`src/rtl/switch_power_traffic_gen.sv`:
```
// switch_power_traffic_gen
// Synthetic traffic source for one switch input port. A small FSM builds
// header/payload/tail packets and writes them into a circular output buffer.
// The buffer drains toward the switch using one of two flow-control schemes:
// stall/go, or ack/nack with replay of unacknowledged flits.
//
// Ports:
//   clk, rst      - clock and synchronous active-high reset
//   ID            - index of the source port; seeds the packet target
//   FLIT_out      - flit at the buffer read pointer
//   VALID_out     - FLIT_out is valid this cycle
//   FWDAUX1_out   - replay marker (ack/nack only)
//   BWDAUX1_in    - stall (stall/go) or ack/nack value (ack/nack)
//   BWDAUX2_in    - ack/nack response valid
//   BWDAUX3_in    - unused
//   done          - the requested number of packets has been written

`ifndef IDLE
`define IDLE 0
`endif
`ifndef THROUGH
`define THROUGH 1
`endif
`ifndef CONGESTION
`define CONGESTION 2
`endif
`ifndef NOARBITRATION
`define NOARBITRATION 3
`endif
`ifndef ROTATE
`define ROTATE 4
`endif

module switch_power_traffic_gen #(
  parameter int FLITWIDTH        = 32,
  parameter int NUMBEROUTPUTS    = 4,
  parameter int LOGNUMBEROUTPUTS = 2,
  parameter int LOGNUMBERINPUTS  = 2,
  parameter int DEPTH            = 4,
  parameter int LOGDEPTH         = 2,
  parameter int PAYLOADFLITS     = 1,
  parameter int NUMPACKETS       = 0,
  parameter int INJECTGAP        = 0,
  parameter int FLOWCONTROL      = 0,
  parameter int TESTINGMODE      = `ROTATE,
  parameter int ENTROPYBITS      = 4
) (
  input  logic                       clk,
  input  logic                       rst,
  input  logic [LOGNUMBERINPUTS-1:0] ID,
  output logic [FLITWIDTH-1:0]       FLIT_out,
  output logic                       VALID_out,
  output logic                       FWDAUX1_out,
  input  logic                       BWDAUX1_in,
  input  logic                       BWDAUX2_in,
  input  logic                       BWDAUX3_in,
  output logic                       done
);

  localparam int CW   = FLITWIDTH - 3;
  localparam int TW   = LOGNUMBEROUTPUTS;
  localparam int CNTW = LOGDEPTH + 1;
  localparam logic [CW-1:0] ENT_MASK = {CW{1'b1}} >> (CW - ENTROPYBITS);

  typedef enum logic [2:0] {IDLE, HEADER, PAYLOAD, TAIL, GAP, DONE} state_t;

  state_t                state;
  logic [CW-1:0]         content;
  logic [TW-1:0]         target;
  logic [TW-1:0]         init_target;
  logic [7:0]            pay_cnt;
  logic [7:0]            gap_cnt;
  logic [31:0]           pkt_cnt;
  logic [FLITWIDTH-1:0]  mem [DEPTH];
  logic [LOGDEPTH-1:0]   wr_ptr;
  logic [LOGDEPTH-1:0]   rd_ptr;
  logic [LOGDEPTH-1:0]   ack_ptr;
  logic [CNTW-1:0]       count;
  logic                  replay;
  logic [31:0]           id_ext;
  logic                  id_ok;
  logic                  full;
  logic                  wr_en;
  logic                  rel_en;
  logic                  adv;
  logic                  nack;
  logic [FLITWIDTH-1:0]  wr_flit;
  logic                  unused;

  assign unused = BWDAUX3_in;

  assign id_ext = 32'(ID);
  assign id_ok  = id_ext < 32'(NUMBEROUTPUTS);
  // Invalid source ports and the no-arbitration mode always aim at output 0.
  assign init_target = (TESTINGMODE == `NOARBITRATION || !id_ok) ? '0 : id_ext[TW-1:0];

  assign full  = (count == CNTW'(DEPTH));
  assign wr_en = (state == HEADER || state == PAYLOAD || state == TAIL) && !full;

  always_comb begin
    wr_flit = {content, 3'b000};
    case (state)
      HEADER:  wr_flit = {content[FLITWIDTH-LOGNUMBEROUTPUTS-4:0], target, 3'b011};
      PAYLOAD: wr_flit = {content, 3'b010};
      default: ;
    endcase
  end

  // Release/advance decisions. In ack/nack mode the read pointer runs ahead
  // of the ack pointer; a nack rewinds it and wins over a normal advance.
  always_comb begin
    rel_en = 1'b0;
    nack   = 1'b0;
    adv    = 1'b0;
    if (FLOWCONTROL == 0) begin
      rel_en = VALID_out && !BWDAUX1_in;
      adv    = rel_en;
    end else begin
      rel_en = BWDAUX2_in && BWDAUX1_in && (count != '0);
      nack   = BWDAUX2_in && !BWDAUX1_in;
      adv    = VALID_out && !nack;
    end
  end

  // Outputs come straight from registers so no input reaches them combinationally.
  assign VALID_out   = (FLOWCONTROL == 0) ? (count != '0) : ((rd_ptr != wr_ptr) || replay);
  assign FLIT_out    = mem[rd_ptr];
  assign FWDAUX1_out = replay;

  always_ff @(posedge clk) begin
    if (rst) begin
      for (int i = 0; i < DEPTH; i++) mem[i] <= '0;
      wr_ptr  <= '0;
      rd_ptr  <= '0;
      ack_ptr <= '0;
      count   <= '0;
      replay  <= 1'b0;
    end else begin
      if (wr_en) begin
        mem[wr_ptr] <= wr_flit;
        wr_ptr      <= wr_ptr + LOGDEPTH'(1);
      end
      if (nack)     rd_ptr <= ack_ptr;
      else if (adv) rd_ptr <= rd_ptr + LOGDEPTH'(1);
      if (rel_en)   ack_ptr <= ack_ptr + LOGDEPTH'(1);
      replay <= nack;
      count  <= count + CNTW'(wr_en) - CNTW'(rel_en);
    end
  end

  // Packet generator. content toggles every cycle regardless of state so the
  // flit data always carries switching activity.
  always_ff @(posedge clk) begin
    if (rst) begin
      state   <= IDLE;
      content <= '0;
      target  <= init_target;
      pay_cnt <= '0;
      gap_cnt <= '0;
      pkt_cnt <= '0;
      done    <= 1'b0;
    end else begin
      content <= content ^ ENT_MASK;
      case (state)
        IDLE: begin
          if (TESTINGMODE != `IDLE && id_ok) state <= HEADER;
        end
        HEADER: begin
          if (!full) begin
            pay_cnt <= '0;
            state   <= (PAYLOADFLITS == 0) ? TAIL : PAYLOAD;
          end
        end
        PAYLOAD: begin
          if (!full) begin
            pay_cnt <= pay_cnt + 8'd1;
            if (pay_cnt == 8'(PAYLOADFLITS - 1)) state <= TAIL;
          end
        end
        TAIL: begin
          if (!full) begin
            pkt_cnt <= pkt_cnt + 32'd1;
            if (TESTINGMODE == `ROTATE)
              target <= (target == TW'(NUMBEROUTPUTS - 1)) ? '0 : target + TW'(1);
            if (NUMPACKETS != 0 && pkt_cnt == 32'(NUMPACKETS - 1)) begin
              state <= DONE;
              done  <= 1'b1;
            end else if (INJECTGAP > 0) begin
              gap_cnt <= '0;
              state   <= GAP;
            end else begin
              state <= HEADER;
            end
          end
        end
        GAP: begin
          gap_cnt <= gap_cnt + 8'd1;
          if (gap_cnt == 8'(INJECTGAP - 1)) state <= HEADER;
        end
        DONE: done <= 1'b1;
        default: state <= IDLE;
      endcase
    end
  end

endmodule

```
`config.mk`:
```
export PLATFORM = asap7
export DESIGN_NAME = switch_power_traffic_gen
export DESIGN_NICKNAME = d
export VERILOG_FILES = /design/src/rtl/switch_power_traffic_gen.sv
export SDC_FILE = /design/constraint.sdc
export NUM_CORES = 1
export LEC_CHECK = 0
export BUFFER_PORTS_ARGS = -buffer_cell BUFx2_ASAP7_75t_R
export CORE_UTILIZATION = 55
export CORNER = TC
export DETAILED_ROUTE_END_ITERATION = 12
export PLACE_DENSITY = 0.78
export REMOVE_ABC_BUFFERS = 1
export SLEW_MARGIN = 20
export SYNTH_ARGS = -nofsm -noshare
export SYNTH_HDL_FRONTEND = slang
export SYNTH_SLANG_ARGS = --single-unit
```
`constraint.sdc`:
```
# times in ps, capacitances in fF
create_clock -name clk -period 405 [get_ports clk]
set_input_delay 81 -clock clk [delete_from_list [all_inputs] [get_ports clk]]
set_output_delay 81 -clock clk [all_outputs]
set_load 0.5 [all_outputs]
```
==> reports/metrics.cfg <==
[status]
status=finished clean

[placed_design]
preCtsSetupSlack_ps=89.1
routabilityCongestion=0.539
post_dp_cell_area_um2=45.1
place_hpwl_um=520
place.port_buffers=13

[detailed_routing]
drtIter0Drc=130
vias_per_cell=6.71
avgRoutedWirePerCell_um=1.72
drtPass1Iterations=4
wl_m3_um=369
num_vias=2899
routed_wl_um=744
wl_m2_um=272
drcViolationCount=0
m4WireLength_um=68
antenna_left=0

[timing]
maxSlewViolCount=0
finClkSkew_ps=5.73
max_slew_margin=0.650
setup_violations=0
post-route-min-period_ps=355
max_freq_mhz=2820
rsz0062_at_grt=no
tightest_slew_ps=112
fin_ws_ps=49.8
hold_violations=0
setup_tns_ps=0
final.period_utilization=0.877

[setup_path]
cp_slowest_stage_delay_ps=55
reg2reg_to=count[2]
slowest_stage=DFFHQNx1
timing_worst_setup_path_type=flip-flop to primary output
crit_required_ps=324
r2r_cells=7
rr_startpoint=count[1]
crit_fanout=32
rrSetupSlack_ps=90
arrival_ps=274
crit_chain=BUFx3 > NAND2x1 > OA211x2 > AO21x1 > BUFx2
worstSetupStartpointType=flip-flop
worstSetupEndpointType=primary output

[logic_synthesis]
yosysMostFrequentCell=DFFHQNx1
synthTopCellsByCount=DFFHQNx1 (57), INVx1 (39), BUFx2 (37), AO21x1 (29), OA211x2 (24)
synthesis.area_um2=44.6
synth-seq-cells=57
synth.distinct_cells=35
synth_comb_area_leader=compound AO/OA/AOI/OAI gates
ys.flop_type=DFFHQNx1
synth_compound_area_frac=0.255
synth_seq_area_share=0.373
synth_area_leaders=DFFHQNx1 (37%), OA211x2 (6.3%), BUFx2 (6.1%), AO21x1 (5.7%), OA21x2 (4.6%)
syn_inst=352
async_reset_ff_frac=0
yosys_warnings=1
synth_simple_gate_area_frac=0.198
synth-adder-area-share=0.00458
synth.largest_area_cell=DFFHQNx1
synth_top_area_share=0.373
syn_avg_cell_area_um2=0.127
synth_xor_area_frac=0.0373

[floorplan]
die_width_um=11.0
die_h_um=11.0
initial_utilization=0.558
top_level_ports=42
die_area_um2=121
num_rows=33
coreArea_um2=79.9

[min_path]
worstHoldStart=rst
min_path_cells=2
min_path_type=input port to flip-flop
min_to=count[0]

[pwr]
p_leak_uw=0.0416
p_total_uw=582
ir_worst_vdd_mv=2.96
power.density_mw_per_mm2=12400

[final_layout]
nets=369
design_area_um2=46.8
fillCellCount=433
ff_latch_area_um2=16.6
multi_input_area_um2=22.0
diodes=0
area_growth_pct=5.04
drive_gt1_frac=0.320

[clock_tree]
ctsRootBufferMaster=BUFx2
cts_tree=done
clkLatencyLatePin_ps=64
cts_buffer_depth=2
cts_buffers=9
clock_sinks=57
htree_levels=3
hold_buffers=0
cts-resized-gates=0
postCtsSetupBuffers=0
clk_pin_slew_worst_paths_ps=31

[global_routing]
grt_max_degree=33
gr-total-overflow=0
grt_pass1_vias=2684
grt_use_total=0.0774
grt_pass1_wl_um=1210

[job]
cap_violations=0

[power breakdown]
group	leakage, uW	internal [uW]	switching (uW)
clock	0.00207	66.6	64.8
sequential	0.0126	208	28.7
combinational	0.0269	103	111
total	0.0416	378	204
[flip-flops by register name, summed over array words and instances, names as in the netlist, named ones only]
signal	flops
state	2
content	4
rd_ptr	2
pay_cnt	8
count	3
mem	32
wr_ptr	2
target	2
[layout make-up]
cell class	instances	share of cell area
tie cells	26	0.0243
flip-flops and latches	57	0.355
multi-input cells	207	0.471
clock buffers	13	0.0318
clock inverters	3	0.00467
repair buffers	20	0.0346
well taps	66	0.0411
inverters	40	0.0377
[worst max-delay path by stage]
stage                        endpoint       from  depth (start not counted)
after floorplan              count[2]   state[1]                          7
after global placement       count[2]   count[1]                          7
after detailed placement     count[2]   count[1]                          7
after CTS                 FLIT_out[0]  flip-flop                          5
after global routing      FLIT_out[0]  flip-flop                          5
final                     FLIT_out[8]  flip-flop                          5
[routing by layer]
| layer | up-vias | part of all wire | track usage |
|---|---|---|---|
| M7 | - | 0 | 0 |
| M6 | 0 | 0 | 0 |
| M5 | 0 | 0.044 | 0.0354 |
| M4 | 41 | 0.091 | 0.0221 |
| M3 | 163 | 0.50 | 0.152 |
| M2 | 1534 | 0.37 | 0.169 |
| M1 | 1161 | - | - |
[placed cells by master, fill, tap and decap left out, types with 3 or more instances in the layout]
cell type,n
AOI21x1,8
AND4x1,5
NOR2x1,13
NAND2x1,19
NOR3x1,8
AO21x1,29
OA211x2,24
AND3x1,18
AO21x2,10
AO32x1,11
BUFx2,23
OR3x1,4
INVx1,39
INVx3,3
BUFx3,6
OA21x2,20
XNOR2x2,4
DFFHQNx1,57
TIELOx1,26
AND2x2,13
[critical path: cells and delay by family (launching register included)]
family / cells / cell delay [ps]
buf+inv: 2 / 68
flops: 1 / 55
simple gates: 1 / 15
compound gates: 2 / 61
[cell families after synthesis]
| kind of cell | count (synthesis) |
|---|---|
| AOI/OAI and AO/OA | 107 |
| and+or+nand+nor | 89 |
| buffers and inverters | 87 |
| DFF | 57 |
| xor gates and xnor gates | 10 |
| adders and majority gates | 1 |
| other | 1 |
[through the flow]
step	utilization	hold slack, ps	cells
3_5_place_dp	0.565	57.4	416
5_1_grt	0.586	34.4	432
2_1_floorplan	-	54.0	330
3_3_place_gp	0.565	56.8	416
4_1_cts	0.586	37.4	432
6_report	0.586	37.7	432
(Power assumes the default switching activity.)
